--- src/rtl/systolic_mac_pe_pkg.sv ---
// Shared definitions for the systolic MAC processing element: operand and
// product widths, default window geometry, window FSM encodings and the
// 2x2 / 4x4 building blocks of the vedic multiplier.
package systolic_mac_pe_pkg;

  localparam int OPERAND_W     = 8;
  localparam int PROD_W        = 16;
  localparam int ACC_W_DEFAULT = 24;
  localparam int K_LEN_DEFAULT = 9;

  // Window FSM encodings
  localparam logic [0:0] ST_IDLE = 1'b0;
  localparam logic [0:0] ST_RUN  = 1'b1;

  typedef logic [OPERAND_W-1:0] operand_t;
  typedef logic [PROD_W-1:0]    prod_t;

  // Urdhva-tiryagbhyam 2x2 cell: vertical and crosswise partial products.
  function automatic logic [3:0] vedic2(input logic [1:0] a, input logic [1:0] b);
    logic [3:0] r;
    logic       x;
    logic       y;
    logic       z;
    logic       c1;
    x    = a[1] & b[0];
    y    = a[0] & b[1];
    z    = a[1] & b[1];
    c1   = x & y;
    r[0] = a[0] & b[0];
    r[1] = x ^ y;
    r[2] = z ^ c1;
    r[3] = z & c1;
    return r;
  endfunction

  // 4x4 product assembled from four 2x2 cells.
  function automatic logic [7:0] vedic4(input logic [3:0] a, input logic [3:0] b);
    logic [3:0] ll;
    logic [3:0] lh;
    logic [3:0] hl;
    logic [3:0] hh;
    ll = vedic2(a[1:0], b[1:0]);
    lh = vedic2(a[1:0], b[3:2]);
    hl = vedic2(a[3:2], b[1:0]);
    hh = vedic2(a[3:2], b[3:2]);
    return {hh, 4'b0000} + {2'b00, lh, 2'b00} + {2'b00, hl, 2'b00} + {4'b0000, ll};
  endfunction

endpackage

--- src/rtl/systolic_mac_pe_vedic.sv ---
// Combinational 8x8 unsigned vedic multiplier built from four 4x4 cells.
module systolic_mac_pe_vedic
  import systolic_mac_pe_pkg::*;
(
  input  operand_t a,
  input  operand_t b,
  output prod_t    p
);

  logic [7:0] ll;
  logic [7:0] lh;
  logic [7:0] hl;
  logic [7:0] hh;

  assign ll = vedic4(a[3:0], b[3:0]);
  assign lh = vedic4(a[3:0], b[7:4]);
  assign hl = vedic4(a[7:4], b[3:0]);
  assign hh = vedic4(a[7:4], b[7:4]);

  assign p = {hh, 8'h00} + {4'h0, lh, 4'h0} + {4'h0, hl, 4'h0} + {8'h00, ll};

endmodule

--- src/rtl/systolic_mac_pe.sv ---
// Output-stationary systolic MAC processing element.
// Forwards pixel (west->east) and weight (north->south) operands with one
// cycle of latency, multiplies paired operands and accumulates K_LEN products
// into a saturating window sum.
//
// Window FSM
//   state   | meaning
//   --------+--------------------------------------------------------------
//   ST_IDLE | no term of the current window accumulated yet (cnt=0, acc=0)
//   ST_RUN  | window in progress, 1..K_LEN-1 terms accumulated
module systolic_mac_pe
  import systolic_mac_pe_pkg::*;
#(
  parameter int ACC_W = ACC_W_DEFAULT,
  parameter int K_LEN = K_LEN_DEFAULT
) (
  input  logic             clk,
  input  logic             rst_n,
  input  logic             clear,
  input  logic [7:0]       a_in,
  input  logic             a_valid_in,
  input  logic [7:0]       b_in,
  input  logic             b_valid_in,
  output logic [7:0]       a_out,
  output logic             a_valid_out,
  output logic [7:0]       b_out,
  output logic             b_valid_out,
  output logic [ACC_W-1:0] acc_out,
  output logic             acc_valid,
  output logic             overflow,
  output logic             misalign
);

  localparam int               CNT_W    = $clog2(K_LEN + 1);
  localparam logic [CNT_W-1:0] CNT_LAST = CNT_W'(K_LEN);
  localparam logic [ACC_W-1:0] ACC_MAX  = '1;

  operand_t         a_reg;
  operand_t         b_reg;
  logic             v1;
  logic             v2;
  prod_t            prod_mul;
  prod_t            prod_reg;
  logic [ACC_W-1:0] acc;
  logic [CNT_W-1:0] cnt;
  logic             sat;
  logic [0:0]       state;

  logic [ACC_W-1:0] acc_base;
  logic [ACC_W:0]   sum_wide;
  logic             sum_over;
  logic [ACC_W-1:0] sum_sat;
  logic [CNT_W-1:0] cnt_next;
  logic             last_term;

  assign a_out = a_reg;
  assign b_out = b_reg;

  // Forwarding registers: always sample, independent of pairing or clear.
  always_ff @(posedge clk or negedge rst_n) begin
    if (!rst_n) begin
      a_reg       <= '0;
      b_reg       <= '0;
      a_valid_out <= 1'b0;
      b_valid_out <= 1'b0;
    end else begin
      a_reg       <= a_in;
      b_reg       <= b_in;
      a_valid_out <= a_valid_in;
      b_valid_out <= b_valid_in;
    end
  end

  // Stage 1 qualifier and sticky misalignment flag.
  always_ff @(posedge clk or negedge rst_n) begin
    if (!rst_n) begin
      v1       <= 1'b0;
      misalign <= 1'b0;
    end else if (clear) begin
      v1       <= 1'b0;
      misalign <= 1'b0;
    end else begin
      v1 <= a_valid_in & b_valid_in;
      if (a_valid_in != b_valid_in) begin
        misalign <= 1'b1;
      end
    end
  end

  systolic_mac_pe_vedic u_vedic_multu8 (
    .a (a_reg),
    .b (b_reg),
    .p (prod_mul)
  );

  // Stage 2: capture the product only for paired operands; bubbles hold it.
  always_ff @(posedge clk or negedge rst_n) begin
    if (!rst_n) begin
      prod_reg <= '0;
      v2       <= 1'b0;
    end else if (clear) begin
      v2 <= 1'b0;
    end else begin
      v2 <= v1;
      if (v1) begin
        prod_reg <= prod_mul;
      end
    end
  end

  // Saturating add and window count; IDLE implies an empty accumulator.
  always_comb begin
    acc_base  = (state == ST_IDLE) ? '0 : acc;
    sum_wide  = {1'b0, acc_base} + (ACC_W + 1)'(prod_reg);
    sum_over  = sum_wide[ACC_W];
    sum_sat   = sum_over ? ACC_MAX : sum_wide[ACC_W-1:0];
    cnt_next  = (state == ST_IDLE) ? CNT_W'(1) : cnt + CNT_W'(1);
    last_term = (cnt_next == CNT_LAST);
  end

  // Stage 3: accumulate, close the window on the K_LEN-th term.
  always_ff @(posedge clk or negedge rst_n) begin
    if (!rst_n) begin
      acc       <= '0;
      cnt       <= '0;
      sat       <= 1'b0;
      state     <= ST_IDLE;
      acc_out   <= '0;
      acc_valid <= 1'b0;
      overflow  <= 1'b0;
    end else if (clear) begin
      acc       <= '0;
      cnt       <= '0;
      sat       <= 1'b0;
      state     <= ST_IDLE;
      acc_valid <= 1'b0;
      overflow  <= 1'b0;
    end else begin
      acc_valid <= 1'b0;
      if (v2) begin
        if (last_term) begin
          acc_out   <= sum_sat;
          acc_valid <= 1'b1;
          acc       <= '0;
          cnt       <= '0;
          sat       <= 1'b0;
          state     <= ST_IDLE;
          overflow  <= overflow | sat | sum_over;
        end else begin
          acc   <= sum_sat;
          cnt   <= cnt_next;
          sat   <= sat | sum_over;
          state <= ST_RUN;
        end
      end
    end
  end

endmodule

--- config.mk ---
export PLATFORM = asap7
export DESIGN_NAME = systolic_mac_pe
export DESIGN_NICKNAME = d
export VERILOG_FILES = /design/src/rtl/systolic_mac_pe_pkg.sv /design/src/rtl/systolic_mac_pe_vedic.sv /design/src/rtl/systolic_mac_pe.sv
export SDC_FILE = /design/constraint.sdc
export NUM_CORES = 1
export LEC_CHECK = 0
export BUFFER_PORTS_ARGS = -buffer_cell BUFx2_ASAP7_75t_R
export CAP_MARGIN = 30
export CORE_ASPECT_RATIO = 1.1
export CORE_MARGIN = 1.2
export CORE_UTILIZATION = 56
export CORNER = TC
export DETAILED_ROUTE_END_ITERATION = 12
export GPL_TIMING_DRIVEN = 1
export MAX_ROUTING_LAYER = M5
export PLACE_DENSITY = 0.84
export SETUP_SLACK_MARGIN = 20.0
export SYNTH_ARGS = -nofsm -noshare
export SYNTH_HDL_FRONTEND = slang
export SYNTH_SLANG_ARGS = --single-unit
--- constraint.sdc ---
# times in ps, capacitances in fF
create_clock -name clk -period 798 [get_ports clk]
set_input_delay 79.8 -clock clk [delete_from_list [all_inputs] [get_ports clk]]
set_output_delay 79.8 -clock clk [all_outputs]
set_load 0.5 [all_outputs]
# Yosys cells after proc, flatten, opt, wreduce, memory -nomap -nowiden
# Index checks and enable logic that the tools add are counted.
# word_totals
reg_bits,93
out_inout_bits,45
# classes
add_sub_neg,17
n_eq_ne,2
muxes,25
bitwise,133
reduce_logical,6
# op_table
cell,count
$mux 24,5
$and 1x1->1,97
$add 8x6->8,8
$add 16x12->16,2
$add 8x4->8,4
$xor 1x1->1,32
$add 24x16->25,1
$add 16x8->16,1
$mux 1,16
$mux 4,4
$reduce_bool 2->1,3
$add 4x1->4 const B,1
$eq 4x4->1 const B,1
$reduce_and 2->1,2
$or 1x1->1,3
$reduce_and 3->1,1
$ne 1x1->1,1
$not 1->1,1

# Longest topological paths before layout
# Gate-level depths: netlist (run 1).
# depth
word_depth,9
mapped_depth,21

# Modules after synthesis
# From an unflattened synthesis (run 1), not the netlist that was laid out.
# hier_totals
hier_cells,930
hier_area_um2,121.145
# modules_own_cells
mod,n_inst,cells_per_inst,area_each_um2
systolic_mac_pe,1,644,89.317
systolic_mac_pe_vedic,1,286,31.828

# Least setup slack after synthesis (run 1)
# OpenSTA, ideal clock, no wires.
# synth_timing
path_type,reg2reg
start,"reg a_reg[2], in the netlist a_out[2]"
end,reg prod_reg[12]
setup_ps,18.8
t_arrival_ps,740.0
required_ps,779.2
path_slack_ps,39.1
path_stages_with_launch,22
n_path_buf,1
synth_period_minus_slack_ps,758.9
cell_sequence,DFFASRHQNx1 > BUFx2 > INVx1 > OA211x2 > OR2x2 > FAx1 > NOR2x1 > FAx1 > XNOR2x2 > XNOR2x2 > FAx1 > OR2x2 > FAx1 > INVx1 > FAx1 > INVx1 > MAJx2 > MAJx2 > MAJx2 > MAJx2 > XNOR2x2 > OA21x2
# synth_between
elab_chain_cells,9
# synth_lines
item,line,text
"start, declared",systolic_mac_pe.sv:38,operand_t a_reg;
"start signal, assigned",systolic_mac_pe.sv:67,a_reg <= a_in;
$and 1x1->1,systolic_mac_pe_pkg.sv:26,y = a[0] & b[1];
$and 1x1->1,systolic_mac_pe_pkg.sv:28,c1 = x & y;
$xor 1x1->1 / $and 1x1->1 (equally long branches),"systolic_mac_pe_pkg.sv:31, systolic_mac_pe_pkg.sv:32",
$add 8x6->8 (2 in series),systolic_mac_pe_pkg.sv:46,"return {hh, 4'b0000} + {2'b00, lh, 2'b00} + {2'b00, hl, 2'b00} + {4'b0000, ll};"
$add 8x4->8,systolic_mac_pe_pkg.sv:46,
$add 16x12->16 (2 in series),systolic_mac_pe_vedic.sv:20,"assign p = {hh, 8'h00} + {4'h0, lh, 4'h0} + {4'h0, hl, 4'h0} + {8'h00, ll};"
$add 16x8->16 *,systolic_mac_pe_vedic.sv:20,
"end signal, assigned",systolic_mac_pe.sv:106,prod_reg <= prod_mul;
"end, declared",systolic_mac_pe.sv:43,prod_t prod_reg;
# Every way passes the cells marked *; elsewhere a longest branch is shown, timed or not.
# A chain may end at the register's enable or synchronous reset.

# Worst setup path after layout (run 1)
# layout_timing
start,"reg a_reg[6], in the netlist a_out[6]"
end,reg prod_reg[14]
# layout_between
elab_chain_cells,9
# layout_lines
item,line,text
$and 1x1->1,systolic_mac_pe_pkg.sv:26,
$and 1x1->1,systolic_mac_pe_pkg.sv:28,
$xor 1x1->1,systolic_mac_pe_pkg.sv:31,r[2] = z ^ c1;
$add 8x6->8 (2 in series),systolic_mac_pe_pkg.sv:46,
$add 8x4->8,systolic_mac_pe_pkg.sv:46,
$add 16x12->16,systolic_mac_pe_vedic.sv:20,
$add 16x12->16 *,systolic_mac_pe_vedic.sv:20,
$add 16x8->16 *,systolic_mac_pe_vedic.sv:20,
# Marks and branches as above.

==> results.txt, run 1 <==
The switching power of the nets is 0.165 mW. For this design the ratio of total power to cell area is approximately 3500 nW/um2. The detail route stage leaves a number of antenna-violating nets equal to 0.

The post-route netlist has 33.6% of its cells at a drive strength greater than 1. For the pin with the worst max-slew slack, the measured transition is between 200 and 250 ps. The combinational group share of total power came out at between 40% and 50%. The synthesized design devotes to its leading area cell type 32.1% of total area. The critical path goes through INVx1 > OA211x2 > OR2x2 > FAx1 > NOR2x1 > FAx1 > FAx1 > FAx1 > INVx1 > AOI221x1 > OA22x2 > AO221x1 > AO21x1 > XNOR2x2 > OA21x2. The number of max-slew violations in the final report came to 0. The H-tree level count is 3. The total die area came out at 269 um2. The maximum fanout along the worst path came out at 7. The number of global-route vias before repair came out at between 6k and 7k. The total global routing track utilization came out at between 10% and 20%. The boundary pin count came out at between 60 and 70. The buffer depth of the longest clock path came out at 2. The leftover overflow at the end of global routing came out at 0. The repair_antennas step left the layout with diodes totalling 0.

After synthesis, the netlist uses 43 different library cells. For the worst-skew pair, the clock arrives at the later sink with an insertion delay of about 68 ps. Counting the fill cells in the layout gives approximately 950. The worst setup path is captured at a flip-flop. The count of hold buffers inserted by post-cts repair came out at 0. The achievable clock frequency came out at 1340 MHz. The clock slew seen by the registers of the worst setup and hold paths came out at about 30 ps. The routability-driven placement congestion ratio is roughly 0.58.

The number of max-cap violations came out at 0. Per report_power, the sequential group accounts for around a third of the total. The path type of the worst setup path is reg -> reg. The min-delay analysis places its worst path in the category in -> async. After synthesis, the cell types taking the most area are DFFASRHQNx1_ASAP7_75t_R, XNOR2x2_ASAP7_75t_R, FAx1_ASAP7_75t_R, NOR2x1_ASAP7_75t_R, INVx1_ASAP7_75t_R. The mean instance size in the synthesized netlist is between 0.1 and 0.15 um2. The cell area after placement came out at 120 um2. The initialized floorplan defines 53 standard-cell rows. The number of buffers added by the clock tree synthesis step is 9. The part of the power in the clock network is between 10% and 20%. Setup violations remaining at the end of the flow were counted as 0.

For this block, the initial DRC count from the detailed router was about 220. The routed via count is around 7.7k. The worst relative slew slack is approximately 29%. The TritonCTS clock tree is done. Counting stages on the worst path, the most repeated cell is FAx1_ASAP7_75t_R. In the synthesized netlist, the number of instances is 816.

The post-layout net count is around 1.0k. The routed design could run at a clock period as short as ~750 ps. The wire length of the first global-routing pass is between 3000 and 4000 um.

The switching share of power came out at a little under 40%. The cell internal power dissipation came out at between 0.2 and 0.3 mW. The initial utilization of the core area, before any placement, comes to a little under 60%. The final total negative setup slack came out at 0 ps.

The maximum number of pins on one net before global-route repair came out at 52. The post-route cell area is 121 um2. For the worst setup path, the data required time is 852 ps. The x dimension of the die came out at roughly 16 um. The setup skew after layout is 6.32 ps.

The detail-routed via count per cell is 7.21. The routed design has approximately 2000 um of wire. The standby leakage power came out at 85.7 nW. The critical path startpoint category is a flip-flop. The M3 wire length is between 1000 and 1500 um. The arrival time at the worst endpoint is 800 ps. On the critical path, the stage with the largest delay is an instance of FAx1_ASAP7_75t_R.

The Yosys warning count is 1. The first TritonRoute pass finished after 7 iterations. The estimated wirelength of the detail-placed design is 1570 um. The mapped netlist covers ~110 um2.

The flow ran to the end, and the final reports show no timing, DRC or antenna violations. The number of sinks driven by the clock tree came out at 93. The share of flip-flops with an asynchronous set or reset came out at between 90% and 100%. Setup repair after global routing left no endpoint under its margin. After detailed routing, the average wire length per cell comes to 1.89 um. In this run the clock root is driven by a BUFx4_ASAP7_75t_R.

The post-synthesis sequential area ratio is roughly 32%. Buffers added to address setup during post-CTS repair amount to 0. The count of instances resized after the clock tree is built came out at 0.

Dividing the final minimum period by the clock period gives between 90% and 100%. The count of buffers added on input and output ports is between 60 and 70. The total count of hold-check failures in the final report was 0. DFFASRHQNx1_ASAP7_75t_R takes more of the synthesized area than any other cell. The highest ir drop seen on vdd came out at between 1 and 1.5 mV.

In the layout the commonest cells are INVx1_ASAP7_75t_R, DFFASRHQNx1_ASAP7_75t_R, TIEHIx1_ASAP7_75t_R. The placeable core region came out at between 150 and 200 um2. The delay of the slowest cell on the worst path is 112 ps. The number of remaining DRC errors is 0.

The number of register bits inferred by synthesis is 93. Leaving out fill and tap cells, the most frequent cell in the layout is INVx1_ASAP7_75t_R. In this run the vertical extent of the chip is 17.1 um. In the final routing, the length of wire on M2 measures ~690 um. The M4 layer wire length in the routed design came out at 193 um. Among all flip-flop cells after synthesis, the most frequent one is DFFASRHQNx1_ASAP7_75t_R. From synthesis to final layout, the design area changed by 10.7%.
through the flow:
stage	worst slack, ps	util (%)	hold WS, ps	instances	total power, mW
6_report	51.6	63.9	5.23	1064	0.425
4_1_cts	29.5	63.8	5.59	1062	0.425
5_1_grt	23.2	63.9	1.88	1064	0.440
2_1_floorplan	39.1	-	55.2	908	0.328
3_3_place_gp	48.5	62.5	57.1	1045	0.342
3_5_place_dp	35.8	62.9	57.7	1047	0.345
critical path: cells and delay by family (launching register included):
family / cells / cell delay [ps]
xor+xnor: 1 / 31
compound gates: 6 / 189
simple gates: 2 / 56
buf+inv: 2 / 65
fa+ha+maj: 4 / 301
flops: 1 / 88
cells by family after synthesis:
logic type | after synthesis | share of synthesized area, %
fa+ha+maj | 45 | 7.45
compound gates | 218 | 23.8
simple gates | 232 | 19.2
buf+inv | 167 | 8.59
other cells | 1 | 0.0399
flops | 93 | 32.1
xor+xnor | 60 | 8.78
cell type report:
type / count / area [um2] / area share (%)
clock inverters: 4 / 0.379 / 0.312
flip-flops and latches: 93 / 35.3 / 29.0
inverters: 111 / 4.86 / 4.00
tie cells: 93 / 4.07 / 3.35
well taps: 106 / 3.09 / 2.55
clock buffers: 11 / 1.30 / 1.07
repair buffers: 91 / 7.49 / 6.17
multi-input cells: 555 / 64.9 / 53.5
path summary, 6_finish.rpt:
path	start	to	slack [ps]	depth (start not counted)
hold / removal	rst_n	misalign$_DFFE_PN0P_	5	1
max in group asynchronous	rst_n	acc_out[7]$_DFFE_PN0P_	636	4
min in group clk	a_in[0]	a_out[0]$_DFF_PN0_	8	1
setup reg to reg	a_out[6]$_DFF_PN0_	prod_reg[14]$_DFFE_PN0P_	52	15
setup / recovery	a_out[6]$_DFF_PN0_	prod_reg[14]$_DFFE_PN0P_	52	15
hold reg to reg	acc_out[17]$_DFFE_PN0P_	acc_out[17]$_DFFE_PN0P_	56	1
per-layer routing:
layer | vias to the layer above | track usage (%) | part of all wire (%)
M6 | 0 | - | 0
M1 | 2866 | - | -
M3 | 447 | 20.7 | 54
M4 | 47 | 2.18 | 9.6
M2 | 4310 | 20.4 | 34
M5 | 0 | 1.89 | 2.0
M7 | - | - | 0
power groups by stage:
stage | sequential (mW) | clock (mW) | combinational, mW
2_1_floorplan | 0.132 | 0 | 0.196
5_1_grt | 0.144 | 0.0867 | 0.210
3_3_place_gp | 0.145 | 0 | 0.196
6_report | 0.143 | 0.0814 | 0.201
4_1_cts | 0.142 | 0.0821 | 0.200
3_5_place_dp | 0.146 | 0 | 0.200
cell usage after synthesis, drive strengths merged, types with 3 or more instances:
cell	n
OR3	39
OAI22	13
AO22	4
AOI21	21
AOI211	5
AO32	6
OA22	5
MAJ	14
AND4	3
NAND2	26
OR2	30
OA211	41
AO221	7
INV	111
FA	31
DFFASRHQN	93
XOR2	14
AND3	19
AOI221	4
NOR3	3
OR4	16
OAI21	19
AO21	48
NOR2	67
AOI22	5
XNOR2	46
AO211	3
BUF	56
AND2	25
OA21	31
No activity file was read; power rests on OpenSTA's default activity.
==> run 2, diff against run 1 <==
--- a/config.mk
+++ b/config.mk
@@ -5,6 +5,7 @@
 export SDC_FILE = /design/constraint.sdc
 export NUM_CORES = 1
 export LEC_CHECK = 0
+export ABC_CLOCK_PERIOD_IN_PS = 798
 export BUFFER_PORTS_ARGS = -buffer_cell BUFx2_ASAP7_75t_R
 export CAP_MARGIN = 30
 export CORE_ASPECT_RATIO = 1.1
@@ -19,3 +20,4 @@
 export SYNTH_ARGS = -nofsm -noshare
 export SYNTH_HDL_FRONTEND = slang
 export SYNTH_SLANG_ARGS = --single-unit
+export TNS_END_PERCENT = 50
==> constraint.sdc (replaced) <==
# times in ps, capacitances in fF
create_clock -name clk -period 798 [get_ports clk]
set_input_delay 39.9 -clock clk [delete_from_list [all_inputs] [get_ports clk]]
set_output_delay 39.9 -clock clk [all_outputs]
set_load 0.5 [all_outputs]
==> results.txt, run 2 (synthesis gave the netlist of run 1 again) <==
The total detailed-routing wirelength is 2070 um. The M2 layer wirelength in the final routing is slightly below 700 um. The critical path endpoint category is a flip-flop. The fill cell total of the finished layout is about 940. The routed via count came out at 7,835. The H-tree level count is 3. The minimum period implied by the final worst setup slack is 747 ps. The library cell used most frequently in the layout, excluding fill and tap cells, is BUFx2_ASAP7_75t_R.

Compared with the post-synthesis result, the final layout area differs by 14.2%. The initial standard-cell utilization of the core is roughly 58%. The die is around 16 um wide.

The number of max-slew violations in the final report is 0. The number of global-route vias before repair is roughly 7k. The achievable clock frequency came out at about 1300 MHz. The number of input and output port buffers inserted came out at 65.

The buffer depth of the longest clock path came out at 2. The M4 layer wire length in the routed design is 208 um. The setup skew after layout came out at around 6.4 ps.

The detail-routed via count per cell came out at 7.01. The transition at the pin with the smallest max-transition slack is roughly 230 ps. The critical path startpoint category is a flip-flop. During I/O placement, the number of pins put on the boundary was 66. After detailed routing, the average wire length per cell comes to 1.86 um. In the layout the commonest cells are BUFx2_ASAP7_75t_R, INVx1_ASAP7_75t_R, DFFASRHQNx1_ASAP7_75t_R, TIEHIx1_ASAP7_75t_R, NOR2x1_ASAP7_75t_R.

Power spread over the standard cell area amounts to roughly 3400 nW/um2. The number of remaining DRC errors came out at 0. The total die area is 269 um2. The later-pin clock latency in the skew report is just under 70 ps. The post-layout net count is approximately 1.1k. The critical path is of the reg -> reg type. The number of buffers added by the clock tree synthesis step is 9. The maximum number of pins on one net before global-route repair is 52. In this run the top signal layer used is M5. The final cell count without fillers is 1,117.

The floorplan has 53 rows. Data on the critical path is required at its endpoint by 852 ps. The count of antenna diodes in the layout came out at 0. The post-route cell area came out at 125 um2. The number of setup violations in the final report is 0. The final total negative setup slack came out at 0 ps. The count of instances resized after the clock tree is built came out at 0. The clock slew seen by the registers of the worst setup and hold paths is between 30 and 40 ps. The root buffer cell chosen for the clock tree is BUFx4_ASAP7_75t_R. The wire length of the first global-routing pass is around 3400 um.

The cell area after placement came out at around 120 um2. The standby leakage power is a little under 90 nW. The number of sinks driven by the clock tree is 93. Setup repair after global routing left no endpoint under its margin. The total placed cells including tap cells is about 1.0k. The share of cells above drive strength 1 came out at a little under two fifths. Max-cap violations in this run came to 0.

The remaining number of nets flagged by the antenna check after routing is 0. The TritonCTS clock tree is done. The run finished with clean final reports. The class of the worst hold path is in -> async. Across the VDD grid, the largest voltage drop is about 1.2 mV. The routability-driven placement congestion ratio came out at 0.583. The total power of the final layout came out at between 0.4 and 0.5 mW. The total count of hold-check failures in the final report came out at 0.

The detailed-router iteration count before antenna repair came out at 7. The M3 wire length came out at 1130 um. The placeable core region came out at 190 um2. The total global routing track utilization is between 10% and 20%.

Detailed placement ended at an HPWL of between 1500 and 2000 um. Of the available clock period, the critical path in the final layout requires 93.6%. In this run, the number of DRC markers left after iteration 0 of detailed routing was between 200 and 250. Measured along the y axis, the die boundary spans ~17 um. The maximum fanout along the worst path is 7. The worst relative slew slack came out at between 20 and 30%. The leftover overflow at the end of global routing came out at 0.

The arrival time at the worst endpoint came out at 801 ps.
run 2: cell count changes in the layout (fill, tap and decap cells not counted):
cell / previous run / this run
BUFx2_ASAP7_75t_R: 64 / 117
run 2: metal layers:
layer / up-vias / global-route usage [%]
M1: 2972 / -
M2: 4375 / 20.6
M3: 447 / 21.3
M4: 41 / 2.27
M5: 0 / 1.94
M6: 0 / -
M7: - / -
run 2: through the flow:
stage          hold WS [ps]  util, %  worst slack, ps
2_1_floorplan          18.7        -             39.1
3_3_place_gp           43.6     62.5             48.5
3_5_place_dp           43.9     62.9             35.8
4_1_cts               0.603     65.3             29.5
5_1_grt               0.460     65.9             23.1
6_report               2.43     65.9             51.2
run 2: critical path: stages (launching register included):
cell                     delay (ps)
DFFASRHQNx1_ASAP7_75t_R          88
INVx1_ASAP7_75t_R                40
OA211x2_ASAP7_75t_R              49
OR2x2_ASAP7_75t_R                26
FAx1_ASAP7_75t_R                 65
NOR2x1_ASAP7_75t_R               30
FAx1_ASAP7_75t_R                 40
FAx1_ASAP7_75t_R                 84
FAx1_ASAP7_75t_R                112
INVx1_ASAP7_75t_R                25
AOI221x1_ASAP7_75t_R             22
OA22x2_ASAP7_75t_R               32
AO221x1_ASAP7_75t_R              36
AO21x1_ASAP7_75t_R               29
XNOR2x2_ASAP7_75t_R              31
OA21x2_ASAP7_75t_R               20
run 2: power by group:
group	switching [mW]	internal [mW]
sequential	0.0253	0.117
combinational	0.0927	0.112
clock	0.0490	0.0327
total	0.167	0.262
run 2: worst paths after layout:
kind	startpoint	endpoint	slack (ps)	cells after the start
worst max-delay path	a_out[6]$_DFF_PN0_	prod_reg[14]$_DFFE_PN0P_	51	15
worst min-delay path	rst_n	cnt[1]$_DFFE_PN0P_	2	3
worst max register to register	a_out[6]$_DFF_PN0_	prod_reg[14]$_DFFE_PN0P_	51	15
worst min register to register	acc_out[17]$_DFFE_PN0P_	acc_out[17]$_DFFE_PN0P_	56	1
max in group asynchronous	rst_n	acc[14]$_DFFE_PN0P_	684	5
min in group clk	a_valid_in	v1$_DFF_PN0_	4	3
run 2: area by class of cell:
class	count	area, um2	area share, %
multi-input cells	555	64.9	51.9
tie cells	93	4.07	3.25
clock inverters	4	0.379	0.303
flip-flops and latches	93	35.3	28.1
well taps	106	3.09	2.47
repair buffers	144	11.4	9.07
clock buffers	11	1.30	1.04
inverters	111	4.86	3.88
run 2: what timing repair did:
item	4_1_cts	5_1_grt
endpoints found under the hold margin	38	15
setup endpoints to repair	0	1
hold buffers	39	14
setup buffers	0	2
==> run 3, diff against run 2 <==
--- a/config.mk
+++ b/config.mk
@@ -13,7 +13,7 @@
 export CORE_UTILIZATION = 56
 export CORNER = TC
 export DETAILED_ROUTE_END_ITERATION = 12
-export GPL_TIMING_DRIVEN = 1
+export GPL_TIMING_DRIVEN = 0
 export MAX_ROUTING_LAYER = M5
 export PLACE_DENSITY = 0.84
 export SETUP_SLACK_MARGIN = 20.0
==> results.txt, run 3 (synthesis gave the netlist of run 1 again) <==
Leaving out fill and tap cells, the most frequent cells in the layout are BUFx2_ASAP7_75t_R, INVx1_ASAP7_75t_R, DFFASRHQNx1_ASAP7_75t_R, TIEHIx1_ASAP7_75t_R, NOR2x1_ASAP7_75t_R. During I/O placement, the number of pins put on the boundary was 66. The die is 17.1 um tall.

The setup path with the least slack is of type reg -> reg. The minimum period implied by the final worst setup slack came out at between 700 and 800 ps. The wire length of the first global-routing pass came out at between 3000 and 4000 um.

The total count of hold-check failures in the final report is 0. The most common cell after layout, fill and taps aside is BUFx2_ASAP7_75t_R. The number of rows in the core area came out at 53.

The tool flagged a number of max-cap violations equal to 0. The later-pin clock latency in the skew report is around 68 ps. The die covers around 270 um2. The count of antenna diodes in the layout came out at 0.

The number of max-slew violations in the final report is 0. The final cell count without fillers is between 1k and 1.5k. Setup repair after global routing left no endpoint under its margin. The detail route stage leaves a number of antenna-violating nets equal to 0. Setup total negative slack on the finished layout was measured at 0 ps. After detailed routing, the number of remaining DRC violations is 0. No sink is reached through more buffers than the 2 on the longest clock path. The setup skew after layout came out at approximately 6.6 ps. For this run, the post-layout net count is 1,107. The achievable clock frequency came out at ~1300 MHz. For the pin with the worst max-slew slack, the measured transition is 131 ps. From synthesis to final layout, the design area changed by 18.4%.

The highest ir drop seen on vdd came out at 1.37 mV. The worst relative slew slack is roughly three fifths. The critical path endpoint category is a flip-flop. The region available for standard cell placement spans 190 um2. At the worst endpoint, the arrival time is about 810 ps. The initial utilization of the core area, before any placement, comes to 57.7%. The tightest min-delay check is of the in -> reg type. The routed layout has around 8.2k vias. The run finished with clean final reports. STA classifies the critical path startpoint as a flip-flop.

The TritonCTS clock tree is done. The cell sitting at the root of the clock tree is a BUFx4_ASAP7_75t_R. The pre-CTS setup slack came out at -10.8 ps.

The cell occurring most often along the worst timing path is FAx1_ASAP7_75t_R. The largest individual stage delay along the critical path comes from the cell DFFASRHQNx1_ASAP7_75t_R. The number of input and output port buffers inserted came out at 65. The post-route netlist has between 40% and 50% of its cells at a drive strength greater than 1. The H-tree was split into 3 levels.

The number of sinks driven by the clock tree is 93. The largest single stage delay on the critical path is 80 ps. The clock slew seen by the registers of the worst setup and hold paths is 30 ps. The maximum number of pins on one net before global-route repair came out at 46. Measured along the x axis, the die boundary spans approximately 16 um. The detail-routed via count per cell is about 7.0.

STA puts the critical path data required time at 849 ps. Clock tree synthesis inserted a total of 9 buffers. The leftover overflow at the end of global routing came out at 0. The standby leakage power came out at 95.8 nW. The detailed-router iteration count before antenna repair came out at 6.

The total global routing track utilization is roughly 14%. In this run the power density over the cells is roughly 3400 nW/um2. The total placed cells including tap cells is 1,081. The routability-driven placement congestion ratio came out at about 0.64. The total detailed-routing wirelength is ~2300 um.

The mean routed wirelength per cell is ~1.9 um. The signal on the critical path passes through BUFx2 > OA211x2 > OR2x2 > FAx1 > BUFx3 > NOR2x1 > FAx1 > XNOR2x2 > XNOR2x2 > FAx1 > OR2x2 > FAx1 > INVx1 > FAx1 > INVx1 > MAJx2 > MAJx2 > MAJx2 > MAJx2 > XNOR2x2 > OA21x2. The least setup slack across all paths after layout is ~38 ps.

The maximum fanout along the worst path came out at 10. The ratio of final minimum period to clock period is roughly 95%. The number of global-route vias before repair came out at roughly 7.6k.

The estimated wirelength of the detail-placed design came out at approximately 1700 um. The initial detailed-routing violation count is ~240. The number of setup violations in the final report came out at 0.
==> run 3: critical path: cells and delay by family (launching register included) <==
kind                     cells  cell delay, ps
adder cells (fa/ha/maj)      9             311
AND/OR/NAND/NOR              3              78
AO/OA/AOI/OAI                2              58
flip-flops                   1              80
XOR/XNOR                     3             102
buffers and inverters        4             110
==> run 3: worst paths after layout <==
kind / slack (ps) / depth (start not counted) / from / end
hold reg to reg: 56 / 1 / acc_out[20]$_DFFE_PN0P_ / acc_out[20]$_DFFE_PN0P_
setup / recovery: 38 / 21 / b_out[1]$_DFF_PN0_ / prod_reg[12]$_DFFE_PN0P_
max in group asynchronous: 708 / 5 / rst_n / acc[22]$_DFFE_PN0P_
hold / removal: 5 / 3 / a_valid_in / v1$_DFF_PN0_
min in group asynchronous: 8 / 4 / rst_n / misalign$_DFFE_PN0P_
setup reg to reg: 38 / 21 / b_out[1]$_DFF_PN0_ / prod_reg[12]$_DFFE_PN0P_
==> run 3: layer usage <==
metal	wire length (um)	track usage (%)
M2	733	21.7
M3	1240	23.8
M4	228	2.55
M5	57	2.11
M6	0	-
M7	0	-
==> run 3: through the flow <==
| step | total power [mW] | hold WS [ps] | util (%) | area (um2) |
|---|---|---|---|---|
| after floorplan | 0.328 | 18.7 | - | 114 |
| after global placement | 0.350 | 45.3 | 63.9 | 122 |
| after detailed placement | 0.353 | 44.7 | 64.3 | 122 |
| after CTS | 0.436 | 0.0264 | 67.2 | 128 |
| after global routing | 0.459 | 0.747 | 68.3 | 130 |
| final | 0.442 | 4.93 | 68.3 | 130 |
==> run 3: what timing repair did <==
action / 4_1_cts / 5_1_grt
hold buffers: 44 / 14
endpoints found under the hold margin: 37 / 14
resized for setup: 1 / 14
setup endpoints to repair: 1 / 4
cloned: 0 / 0
pin swaps: 2 / 5
setup buffers: 3 / 8
==> run 3: area by class of cell <==
cell class / instances / area (um2)
buffer: 56 / 4.80
clock buffer: 10 / 1.12
clock inverter: 5 / 0.933
fill: 977 / 60.3
inverter: 111 / 4.91
multi-input combinational: 555 / 64.9
sequential: 93 / 35.3
tap: 106 / 3.09
tie: 93 / 4.07
timing repair buffer: 136 / 10.7
==> run 3: where the power goes <==
part	internal [mW]	switching, mW	total, mW
registers	0.117	0.0133	0.130
logic	0.124	0.108	0.232
clock network	0.0297	0.0504	0.0801
